File: src/rtl/sccb_write_funcmod_pkg.sv
// sccb_write_funcmod_pkg: shared state encoding, SCCB constants and bus-drive decode for the SCCB write engine
package sccb_write_funcmod_pkg;
  typedef enum logic [2:0] {IDLE, START, BIT, STOP, GAP, WAIT, DONE} stateT;
  typedef struct packed {
    logic c;
    logic d;
    logic oe;
  } busT;
  localparam logic [7:0] SCCB_ID_WRITE = 8'h42;
  localparam logic [7:0] COM7_ADDR = 8'h12;
  localparam int BIT_COUNT = 27;
  localparam int BIT_W = $clog2(BIT_COUNT);
  // Slots 8, 17 and 26 (0-based) are the ack slots that follow each byte.
  function automatic logic isAckBit(input logic [BIT_W-1:0] b);
    return (b == BIT_W'(8)) || (b == BIT_W'(17)) || (b == BIT_W'(26));
  endfunction
  // Pin levels for a given state and quarter; every state not listed idles the bus high.
  function automatic busT busDrive(input stateT s, input logic [1:0] q, input logic ack, input logic b);
    busT r;
    r.c = (s == START) ? (q < 2'd2) : (s == BIT) ? (q == 2'd1 || q == 2'd2) : (s == STOP) ? (q != 2'd0) : 1'b1;
    r.d = (s == START) ? (q == 2'd0) : (s == BIT) ? (ack | b) : (s == STOP) ? q[1] : 1'b1;
    r.oe = !(s == BIT && ack);
    return r;
  endfunction
endpackage

File: src/rtl/sccb_write_funcmod_tick.sv
// sccb_tick_gen: quarter-period strobe every CLK_DIV clocks with synchronous restart
//   CLOCK    in  system clock
//   RESET    in  asynchronous active-low reset
//   iRestart in  hold the divider at phase zero
//   oTick    out one-cycle strobe on the last clock of each quarter
module sccb_tick_gen #(
  parameter int CLK_DIV = 250
) (
  input  logic CLOCK,
  input  logic RESET,
  input  logic iRestart,
  output logic oTick
);
  localparam int W = $clog2(CLK_DIV);
  localparam logic [W-1:0] LAST = W'(CLK_DIV - 1);
  logic [W-1:0] count;
  assign oTick = (count == LAST);
  always_ff @(posedge CLOCK or negedge RESET) begin
    if (!RESET) count <= '0;
    else count <= (iRestart || oTick) ? '0 : count + 1'b1;
  end
endmodule

File: src/rtl/sccb_write_funcmod.sv
// sccb_write_funcmod: SCCB 3-phase write engine (ID, sub-address, data) behind a call/done handshake
//   CLOCK     in  system clock
//   RESET     in  asynchronous active-low reset
//   iCall     in  write request level, held until oDone
//   iData     in  {register address, register value}, latched on accept
//   oDone     out one-cycle completion pulse
//   oBusy     out high from accept through the oDone cycle
//   oNack     out sticky: some ack slot of the last write sampled high
//   SIO_C     out SCCB clock
//   SIO_D_OUT out SCCB data value
//   SIO_D_OE  out 1 = drive SIO_D_OUT, 0 = release
//   SIO_D_IN  in  SCCB data pin readback
module sccb_write_funcmod
  import sccb_write_funcmod_pkg::*;
#(
  parameter int CLK_DIV = 250,
  parameter logic [7:0] DEV_ID = SCCB_ID_WRITE,
  parameter int RST_WAIT = 100_000
) (
  input  logic        CLOCK,
  input  logic        RESET,
  input  logic        iCall,
  input  logic [15:0] iData,
  output logic        oDone,
  output logic        oBusy,
  output logic        oNack,
  output logic        SIO_C,
  output logic        SIO_D_OUT,
  output logic        SIO_D_OE,
  input  logic        SIO_D_IN
);
  localparam int WW = $clog2(RST_WAIT + 1);
  localparam logic [WW-1:0] WAIT_LAST = WW'(RST_WAIT - 1);
  stateT state, stateN;
  logic [1:0] quarter, quarterN;
  logic [BIT_W-1:0] bitCnt, bitN;
  logic [23:0] shiftReg, shiftN;
  logic [WW-1:0] waitCnt;
  logic softReset, tick, ackBit, lastBit;
  busT busN;
  sccb_tick_gen #(.CLK_DIV(CLK_DIV)) tickGen (
    .CLOCK(CLOCK),
    .RESET(RESET),
    .iRestart(state == IDLE),
    .oTick(tick)
  );
  assign ackBit = isAckBit(bitCnt);
  assign lastBit = (bitCnt == BIT_W'(BIT_COUNT - 1));
  always_comb begin
    stateN = state;
    quarterN = quarter;
    bitN = bitCnt;
    shiftN = shiftReg;
    if (state == IDLE) begin
      quarterN = '0;
      bitN = '0;
      if (iCall) begin
        stateN = START;
        shiftN = {DEV_ID, iData};
      end
    end else if (state == WAIT) begin
      stateN = (waitCnt == WAIT_LAST) ? DONE : WAIT;
    end else if (state == DONE) begin
      stateN = IDLE;
    end else if (tick) begin
      quarterN = quarter + 2'd1;
      if (quarter == 2'd3) begin
        if (state == START) stateN = BIT;
        else if (state == BIT) begin
          // Ack slots carry no payload, so the shift register only advances after data bits.
          shiftN = ackBit ? shiftReg : {shiftReg[22:0], 1'b0};
          bitN = lastBit ? '0 : bitCnt + 1'b1;
          stateN = lastBit ? STOP : BIT;
        end else if (state == STOP) stateN = GAP;
        else stateN = softReset ? WAIT : DONE;
      end
    end
  end
  assign busN = busDrive(stateN, quarterN, isAckBit(bitN), shiftN[23]);
  always_ff @(posedge CLOCK or negedge RESET) begin
    if (!RESET) begin
      state <= IDLE;
      quarter <= '0;
      bitCnt <= '0;
      shiftReg <= '0;
      waitCnt <= '0;
      softReset <= 1'b0;
      oDone <= 1'b0;
      oBusy <= 1'b0;
      oNack <= 1'b0;
      SIO_C <= 1'b1;
      SIO_D_OUT <= 1'b1;
      SIO_D_OE <= 1'b1;
    end else begin
      state <= stateN;
      quarter <= quarterN;
      bitCnt <= bitN;
      shiftReg <= shiftN;
      waitCnt <= (state == WAIT) ? waitCnt + 1'b1 : '0;
      if (state == IDLE && iCall) softReset <= (iData[15:8] == COM7_ADDR) && iData[7];
      oDone <= (stateN == DONE);
      oBusy <= (stateN != IDLE);
      if (state == IDLE && iCall) oNack <= 1'b0;
      else if (state == BIT && ackBit && quarter == 2'd2 && tick && SIO_D_IN) oNack <= 1'b1;
      SIO_C <= busN.c;
      SIO_D_OUT <= busN.d;
      SIO_D_OE <= busN.oe;
    end
  end
endmodule

File: config.mk
export PLATFORM = ihp-sg13g2
export DESIGN_NAME = sccb_write_funcmod
export DESIGN_NICKNAME = d
export VERILOG_FILES = /design/src/rtl/sccb_write_funcmod_pkg.sv /design/src/rtl/sccb_write_funcmod_tick.sv /design/src/rtl/sccb_write_funcmod.sv
export SDC_FILE = /design/constraint.sdc
export NUM_CORES = 1
export LEC_CHECK = 0
export CORE_ASPECT_RATIO = 0.6
export CORE_MARGIN = 35
export CORE_UTILIZATION = 55
export DETAILED_ROUTE_END_ITERATION = 12
export DONT_BUFFER_PORTS = 1
export PLACE_DENSITY = 0.78
export SETUP_SLACK_MARGIN = 0.3
export SLEW_MARGIN = 20
export SYNTH_ARGS = -nofsm -noshare
export SYNTH_HDL_FRONTEND = slang
export SYNTH_SLANG_ARGS = --single-unit
File: constraint.sdc
create_clock -name CLOCK -period 3.53 [get_ports CLOCK]
set_clock_uncertainty 0.2 [all_clocks]
set_input_delay 0 -clock CLOCK [delete_from_list [all_inputs] [get_ports CLOCK]]
set_output_delay 0 -clock CLOCK [all_outputs]
set_load 0.02 [all_outputs]
==> results of run 1 <==
stage by stage:
stage / hold WS, ns / cell area [um2] / util, % / std cells
detailed placement: -0.0806 / 6070 / 59.1 / 372
floorplan: -0.104 / 6100 / - / 374
CTS: 0.0824 / 7190 / 70.0 / 443
global route: 0.112 / 7270 / 70.8 / 454
global placement: -0.0967 / 6070 / 59.1 / 372
finish: 0.0869 / 7270 / 70.8 / 454
sequential cells by signal, indices dropped and copies added (netlist names), 2 cells and up:
register	flops
shiftReg	24
waitCnt	17
quarter	2
state	3
tickGen.count	8
bitCnt	5
critical path, cell delays in order, from the launching register on:
cell and delay [ns]:
dfrbpq_1 0.24, nor2_1 0.12, nand2_1 0.23, nor2_1 0.34, buf_1 0.25, nand4_1 0.18
nor4_1 0.13, dlygate4sd3_1 0.41, a21o_1 0.07, dlygate4sd3_1 0.37
repair_timing:
item	4_1_cts	5_1_grt
hold endpoints to repair	98	0
setup buffers	0	0
resized for setup	0	0
hold buffers	40	0
metal layers:
metal | global-route usage, % | vias up | share of wire (%) | wire length (um)
Metal1 | - | 1466 | - | -
Metal2 | 11.4 | 1345 | 48 | 5690
Metal3 | 8.53 | 89 | 48 | 5620
Metal4 | 0 | 0 | 3.8 | 450
Metal5 | 0 | - | 0 | 0
cell type report:
| type | instances | area, um2 |
|---|---|---|
| multi-input combinational | 277 | 2650 |
| clock buffer | 17 | 392 |
| clock inverter | 14 | 76.2 |
| timing repair buffer | 66 | 842 |
| inverter | 14 | 76.2 |
| fill | 463 | 3000 |
| sequential | 66 | 3230 |
layout by cell type, fill, tap and decap left out:
master / Yosys / routed
nor4_1: 6 / 6
inv_1: 14 / 28
nand4_1: 9 / 9
mux2_1: 3 / 3
nand3_1: 16 / 16
a221oi_1: 3 / 3
dfrbpq_1: 66 / 66
nor2_2: 2 / 2
nand2b_1: 10 / 10
nor3_1: 4 / 4
nand3b_1: 3 / 3
buf_1: 8 / 26
nor2b_1: 8 / 8
buf_8: 0 / 16
nor2b_2: 1 / 1
dlygate4sd3_1: 0 / 40
nand2_1: 68 / 68
nor2_1: 45 / 45
buf_4: 1 / 1
a22oi_1: 20 / 20
and3_1: 2 / 2
nand2_2: 1 / 1
and4_1: 3 / 3
o21ai_1: 16 / 16
or2_1: 2 / 2
xnor2_1: 13 / 13
or4_1: 1 / 1
a21oi_2: 2 / 2
a21oi_1: 11 / 11
and4_2: 1 / 1
and2_1: 8 / 8
xor2_1: 14 / 14
a21o_1: 5 / 5
kinds of logic (layout without fill, tap and decap cells):
logic type	after synthesis	in the layout	synth area share, %
compound gates	57	57	9.80
xor+xnor	27	27	6.42
buf+inv	31	111	3.63
flops	66	66	53.0
mux	3	3	0.892
simple gates	190	190	26.3
worst paths after layout:
kind                                           from                        to  slack [ns]  cells after the start
setup / recovery                 state[1]$_DFF_PN0_     softReset$_DFFE_PN0P_        0.86                      9
hold / removal             shiftReg[20]$_DFFE_PN0P_  shiftReg[21]$_DFFE_PN0P_        0.09                      2
setup reg to reg                 state[1]$_DFF_PN0_     softReset$_DFFE_PN0P_        0.86                      9
hold reg to reg            shiftReg[20]$_DFFE_PN0P_  shiftReg[21]$_DFFE_PN0P_        0.09                      2
max in group asynchronous                     RESET   shiftReg[9]$_DFFE_PN0P_        2.45                      4
min in group asynchronous                     RESET     waitCnt[16]$_DFF_PN0_        0.31                      3
power by group through the flow:
| stage | sequential, mW | clock [mW] | combinational [mW] |
|---|---|---|---|
| after global placement | 1.01 | 0 | 0.00510 |
| after floorplan | 1.01 | 0 | 0.00446 |
| final | 1.00 | 0.579 | 0.0345 |
| after global routing | 1.00 | 0.615 | 0.0374 |
| after detailed placement | 1.01 | 0 | 0.00565 |
| after CTS | 1.01 | 0.585 | 0.0304 |
==> flow_summary.yaml, run 1 <==
sta:
  finalMaxSlewViolations: 0
  drv_fanout: 1
  min_period_over_period_pct: 75.5
  finalSetupViolCount: 0
  tightest_slew_ns: 0.326
  period_needed_ns: 2.67
  hold_viol: 0
  rsz0062_at_grt: "false"
  setup_ws_ns: 0.865
  fin_setup_tns_ns: 0
  slew_headroom_pct: 87.0
  timing.fmax_ghz: 0.375
finish:
  layout.nets: 462
  antennaDiodeCount: 0
  syn_to_final_growth_pct: 19.1
  drive_above_1_share_pct: 5.29
worst_setup_path:
  start_kind: "flop"
  path_class: "reg -> reg"
  required_ns: 3.54
  end_kind: "flop"
  cp.arrival_ns: 2.68
  path_max_fanout: 8
synth:
  ys_seq_area_share_pct: 53.0
  syn-num-nets: 394
  synth_area_mm2: 0.00610
  yosys.cell_count.top_type: "nand2_1"
  yosysWarnings: 1
  yosys_register_bits: 66
  yosys.cell_types.count: 32
  synth_top_area_cell: "dfrbpq_1"
  avgSynthCellArea_um2: 16.3
  synth_area_leaders: "dfrbpq_1, nand2_1, nor2_1"
  ys_top_cells_by_count: "nand2_1, dfrbpq_1, nor2_1, a22oi_1"
  synth_top_area_share_pct: 53.0
  synth_top_flop_cell: "dfrbpq_1"
  syn_inst: 374
placed_design:
  place_ws_ns: 1.51
  io_buffers: 0
  place_congestion: 0.503
  dpl.hpwl_um: 7560
clocking:
  insertion_delay_ns: 0.33
  cts-root-buf: "buf_4"
  numCtsBuffers: 17
  cts_tree: "built"
  cts_sinks: 66
  clockBufferDepth: 2
  clk_pin_slew_ns: 0.04
  cts_max_level: 4
die:
  core-area_mm2: 0.0103
  taps: 0
  chipWidth_um: 206
  pin_count: 26
  die_h_um: 152
  num_rows: 20
  die_area_mm2: 0.0312
  start_util_pct: 59.4
pwr:
  finalPower_mw: 1.62
  leakage_nw: 236
  comb_power_share_pct: 2.1
  p_clk_share_pct: 35.8
  ir_drop_v: 0.00357
  seqPwrFrac_pct: 62.1
  switching_share_pct: 15.2
  p_int_mw: 1.37
  p_switching_uw: 246
  power_density_mw_per_mm2: 222
grt:
  grt-ovfl-total: 0
  grt_max_degree: 67
  antenna_found_initial: 0
  grt_pass1_wl_um: 18100
  grt_pass1_vias: 2895
  track_usage_pct: 4.91
route:
  ant_nets: 0
  route.detailed.drc: 0
  first_pass_iters: 4
  viasPerCell: 6.39
  drt_iter0_drc: 175
  totalWireLength_um: 11800
  wl_per_cell_um: 25.9
  num_vias: 2900
flow_run:
  cap_viol_max_count: 0
min_path:
  hp-class: "reg -> reg"
outcome:
  violations: "fanout limit"
  run_status: "finished, violations left"
Note: power is estimated with default switching activity, not from simulation.
==> inputs of run 2 (changes only) <==
- PLACE_DENSITY: 0.78 -> 0.81
- clock period: 3.53 -> 2.3 ns (I/O delays scaled with it)
==> run 2 against run 1 <==
The run still ends with fanout limit unresolved. Sequential power grew 54%. Total power grew 54%. Flip-flop and latch count is the same. Critical endpoint is now SIO_D_OUT$_DFF_PN1_. Non-clock buffer count grew 6. Largest power group unchanged.
==> flow_summary.yaml, run 2 (synthesized netlist as in run 1, its figures left out) <==
worst_setup_path:
  path_cells: "and4_2 > and4_2 > nand3_1 > a221oi_1 > nor2b_1 > mux2_1 > nand3_1 > a21o_1"
  required_ns: 2.31
  path_max_fanout: 6
  path_class: "reg -> reg"
  cp.arrival_ns: 1.97
  startpoint: "tickGen.count[4]$_DFF_PN0_"
  end_kind: "flop"
  reg2reg_depth: 8
  crit_slowest_cell: "and4_2"
  start_kind: "flop"
  slowest_delay_ns: 0.24
  rr_startpoint: "tickGen.count[4]$_DFF_PN0_"
pwr:
  p_clk_share_pct: 35.3
  p_int_mw: 2.11
  ir_drop_v: 0.00563
  comb_power_share_pct: 2.7
  finalPower_mw: 2.48
  switching_share_pct: 14.9
  seqPwrFrac_pct: 62.0
  p_switching_uw: 371
  leakage_nw: 238
  power_density_mw_per_mm2: 340
grt:
  grt_pass1_wl_um: 17700
  grt_max_degree: 67
  grt_pass1_vias: 2897
  antenna_found_initial: 0
  grt-ovfl-total: 0
  track_usage_pct: 4.76
finish:
  drive_above_1_share_pct: 7.61
  syn_to_final_growth_pct: 19.6
  regMostFlops: "shiftReg"
  layout.cells.most_common_list: "nand2_1, dfrbpq_1, nor2_1, dlygate4sd3_1, buf_1"
  layout.nets: 468
  final.fill_count: 451
  reg.largest.list: "shiftReg (24), waitCnt (17), tickGen.count (8)"
  antennaDiodeCount: 0
  final_common_cell: "nand2_1"
  largest_register_ffs: 24
clocking:
  clockBufferDepth: 2
  numCtsBuffers: 17
  cts_max_level: 4
  insertion_delay_ns: 0.32
  cts_sinks: 66
  cts_tree: "built"
  cts-root-buf: "buf_4"
  clk_pin_slew_ns: 0.03
die:
  start_util_pct: 59.4
  chipWidth_um: 206
  taps: 0
  pin_count: 26
  num_rows: 20
  core-area_mm2: 0.0103
  die_h_um: 152
  die_area_mm2: 0.0312
placed_design:
  io_buffers: 0
  place_congestion: 0.511
  dpl.hpwl_um: 7600
sta:
  timing.fmax_ghz: 0.510
  slew_headroom_pct: 86.7
  drv_fanout: 1
  finalMaxSlewViolations: 0
  rsz0062_at_grt: "false"
  hold_viol: 0
  min_period_over_period_pct: 85.3
  tightest_slew_ns: 0.334
  period_needed_ns: 1.96
  finalSetupViolCount: 0
  fin_setup_tns_ns: 0
min_path:
  hp-class: "in -> reg"
  hp-start: "iData[15]"
  hold_depth: 3
route:
  viasPerCell: 6.39
  totalWireLength_um: 11600
  ant_nets: 0
  drt_iter0_drc: 175
  num_vias: 2939
  route.detailed.drc: 0
  first_pass_iters: 4
  wl_per_cell_um: 25.1
flow_run:
  cap_viol_max_count: 0
outcome:
  violations: "fanout limit"
  run_status: "finished, violations left"
## run 2: changes by cell type in the layout (fill, tap and decap cells not counted), moves of 2 or more
cell | previous run | this run
buf_1 | 26 | 33
buf_2 | 0 | 3
dfrbpq_1 | 66 | 64
dfrbpq_2 | 0 | 2
dlygate4sd3_1 | 40 | 35
nor2_1 | 45 | 43
nor2_2 | 2 | 4
## run 2: layout make-up
cell class              count  area (um2)  area share [%]
flip-flops and latches     66        3240            44.4
multi-input cells         277        2660            36.5
repair buffers             72         853            11.7
clock buffers              17         392            5.37
clock inverters            14        76.2            1.04
inverters                  14        76.2            1.04
## run 2: worst paths after layout
path                                            end  slack (ns)
hold reg to reg            shiftReg[21]$_DFFE_PN0P_        0.09
setup / recovery                SIO_D_OUT$_DFF_PN1_        0.34
setup reg to reg                SIO_D_OUT$_DFF_PN1_        0.34
hold / removal             shiftReg[15]$_DFFE_PN0P_        0.03
max in group asynchronous      waitCnt[1]$_DFF_PN0_        1.18
min in group asynchronous        state[0]$_DFF_PN0_        0.22
## run 2: through the flow
step           util, %  std cells  area (um2)  setup slack, ns  hold slack, ns
2_1_floorplan        -        374        6100            0.595          -0.104
3_3_place_gp      59.5        377        6110            0.378         -0.0971
3_5_place_dp      59.5        377        6110            0.274         -0.0980
4_1_cts           69.5        442        7130            0.310         0.00606
5_1_grt           71.0        460        7300            0.304         0.00289
6_report          71.0        460        7300            0.338          0.0259
## run 2: timing repair
item,in CTS,in global routing
hold buffers,34,1
pin swaps,0,5
gates resized for setup,1,7
setup buffers,0,7
endpoints found under the hold margin,97,1
setup endpoints to repair,7,11
## run 2: worst max-delay path, delay by kind of cell (launching register included)
family | cells | cell delay (ns)
compound gates | 2 | 0.34
simple gates | 5 | 0.93
mux | 1 | 0.14
flops | 1 | 0.23
## run 2: power by group through the flow
stage | Combinational (mW) | Sequential [mW] | Clock, mW
floorplan | 0.00683 | 1.55 | 0
global placement | 0.00807 | 1.55 | 0
detailed placement | 0.00860 | 1.55 | 0
CTS | 0.0579 | 1.54 | 0.888
global route | 0.0707 | 1.54 | 0.937
finish | 0.0658 | 1.54 | 0.878
## run 2: per-layer routing
layer   vias up  global-route usage [%]  wire (um)
Metal1     1479                       -          -
Metal2     1349                    10.1       5440
Metal3      102                    8.95       5730
Metal4        9                       0        317
Metal5        -                       0         77
==> inputs of run 3 (changes only) <==
- CORE_ASPECT_RATIO: 0.6 -> not set
==> run 3 against run 2 <==
The flow still finishes with violations (fanout limit). Global-route usage up 0.46 points. Wire length up 7.5%. Register-to-register slack better by 0.07 ns. Non-clock buffer count down 4. Critical path depth down 1. Critical endpoint is now softReset$_DFFE_PN0P_.
==> flow_summary.yaml, run 3 (synthesized netlist as in run 1, its figures left out) <==
route:
  drt_iter0_drc: 219
  totalWireLength_um: 12400
  ant_nets: 0
  first_pass_iters: 4
  wl_per_cell_um: 27.3
  route.detailed.drc: 0
  num_vias: 3022
  viasPerCell: 6.63
placed_design:
  io_buffers: 0
  dpl.hpwl_um: 7310
  place_congestion: 0.513
  place_ws_ns: 0.338
finish:
  layout.cells.most_common_list: "nand2_1, dfrbpq_1, nor2_1, dlygate4sd3_1, buf_1"
  multi_input_area_mm2: 0.00266
  reg.largest.list: "shiftReg (24), waitCnt (17), tickGen.count (8)"
  drive_above_1_share_pct: 7.02
  final-seq-area_mm2: 0.00323
  regMostFlops: "shiftReg"
  largest_register_ffs: 24
  antennaDiodeCount: 0
  final.fill_count: 494
  final_common_cell: "nand2_1"
  syn_to_final_growth_pct: 19.1
  layout.nets: 464
  utilization_pct: 67.7
die:
  die_area_mm2: 0.0307
  start_util_pct: 56.9
  chipWidth_um: 175
  core-area_mm2: 0.0107
  die_h_um: 175
  pin_count: 26
  num_rows: 27
  taps: 0
sta:
  rsz0062_at_grt: "false"
  min_period_over_period_pct: 82.2
  fin_setup_tns_ns: 0
  tightest_slew_ns: 0.318
  finalSetupViolCount: 0
  drv_fanout: 1
  setup_ws_ns: 0.408
  slew_headroom_pct: 87.3
  period_needed_ns: 1.89
  finalMaxSlewViolations: 0
  hold_viol: 0
  timing.fmax_ghz: 0.529
worst_setup_path:
  required_ns: 2.32
  cp.arrival_ns: 1.91
  path_class: "reg -> reg"
  crit_slowest_cell: "dlygate4sd3_1"
  path_buf_inv: 1
  r2r_slack_ns: 0.41
  cp_top_family: "simple AND/OR/NAND/NOR gates"
  slowest_delay_ns: 0.42
  end_kind: "flop"
  start_kind: "flop"
  path_cells: "nor2_1 > nand2_1 > nor2_2 > nand4_1 > nor4_1 > dlygate4sd3_1 > a21o_1"
  path_max_fanout: 8
grt:
  track_usage_pct: 5.22
  grtUsagemetal4_pct: 0.212
  grt_pass1_wl_um: 18600
  busiest_layer: "Metal2"
  grt_max_degree: 67
  grt-ovfl-total: 0
  groute.layer.metal3.usage_pct: 7.52
  antenna_found_initial: 0
  grt_pass1_vias: 2868
  grtUsagemetal2_pct: 13.8
clocking:
  cts_max_level: 4
  clockBufferDepth: 2
  insertion_delay_ns: 0.33
  clk_pin_slew_ns: 0.03
  cts-root-buf: "buf_4"
  cts_tree: "built"
  cts_sinks: 66
  numCtsBuffers: 17
pwr:
  power_density_mw_per_mm2: 343
  leakage_nw: 265
  ir_drop_v: 0.0131
outcome:
  violations: "fanout limit"
  run_status: "finished, violations left"
min_path:
  hp-class: "reg -> reg"
flow_run:
  cap_viol_max_count: 0
[run 3: area by class of cell]
class	count	area share [%]
inverters	14	1.05
clock inverters	14	1.05
flip-flops and latches	66	44.5
repair buffers	68	11.4
clock buffers	17	5.39
multi-input cells	277	36.7
[run 3: what timing repair did]
action / in CTS / in global routing
resized for setup: 0 / 8
hold buffers: 36 / 0
endpoints found under the setup margin: 0 / 19
setup buffers: 0 / 3
hold endpoints to repair: 98 / 0
[run 3: path summary, 6_finish.rpt]
path	from	cells after the start	endpoint
max	state[0]$_DFF_PN0_	7	softReset$_DFFE_PN0P_
min	shiftReg[15]$_DFFE_PN0P_	2	shiftReg[16]$_DFFE_PN0P_
max reg2reg	state[0]$_DFF_PN0_	7	softReset$_DFFE_PN0P_
min reg2reg	shiftReg[15]$_DFFE_PN0P_	2	shiftReg[16]$_DFFE_PN0P_
max in group asynchronous	RESET	4	tickGen.count[1]$_DFF_PN0_
min in group asynchronous	RESET	2	waitCnt[4]$_DFF_PN0_
[run 3: metal layers]
layer,wire length [um],share of wire (%)
Metal2,6600,53
Metal3,5150,41
Metal4,688,5.5
Metal5,0,0
[run 3: metrics by stage]
step	instance area [um2]	power, mW	cells	hold WS (ns)
6_report	7270	2.49	456	0.0945
5_1_grt	7270	2.56	456	0.109
2_1_floorplan	6100	1.56	374	-0.104
4_1_cts	7140	2.50	442	0.0811
3_5_place_dp	6090	1.56	375	-0.0949
3_3_place_gp	6090	1.56	375	-0.0991
[run 3: worst reg2reg max path, stage delays in order (launching register included)]
cell           delay, ns
dfrbpq_1            0.23
nor2_1              0.10
nand2_1             0.25
nor2_2              0.20
nand4_1             0.16
nor4_1              0.15
dlygate4sd3_1       0.42
a21o_1              0.07
[run 3: power by group]
part           switching [mW]  internal [mW]
registers             0.00636           1.53
logic                  0.0299         0.0377
clock network           0.341          0.542
total                   0.377           2.11
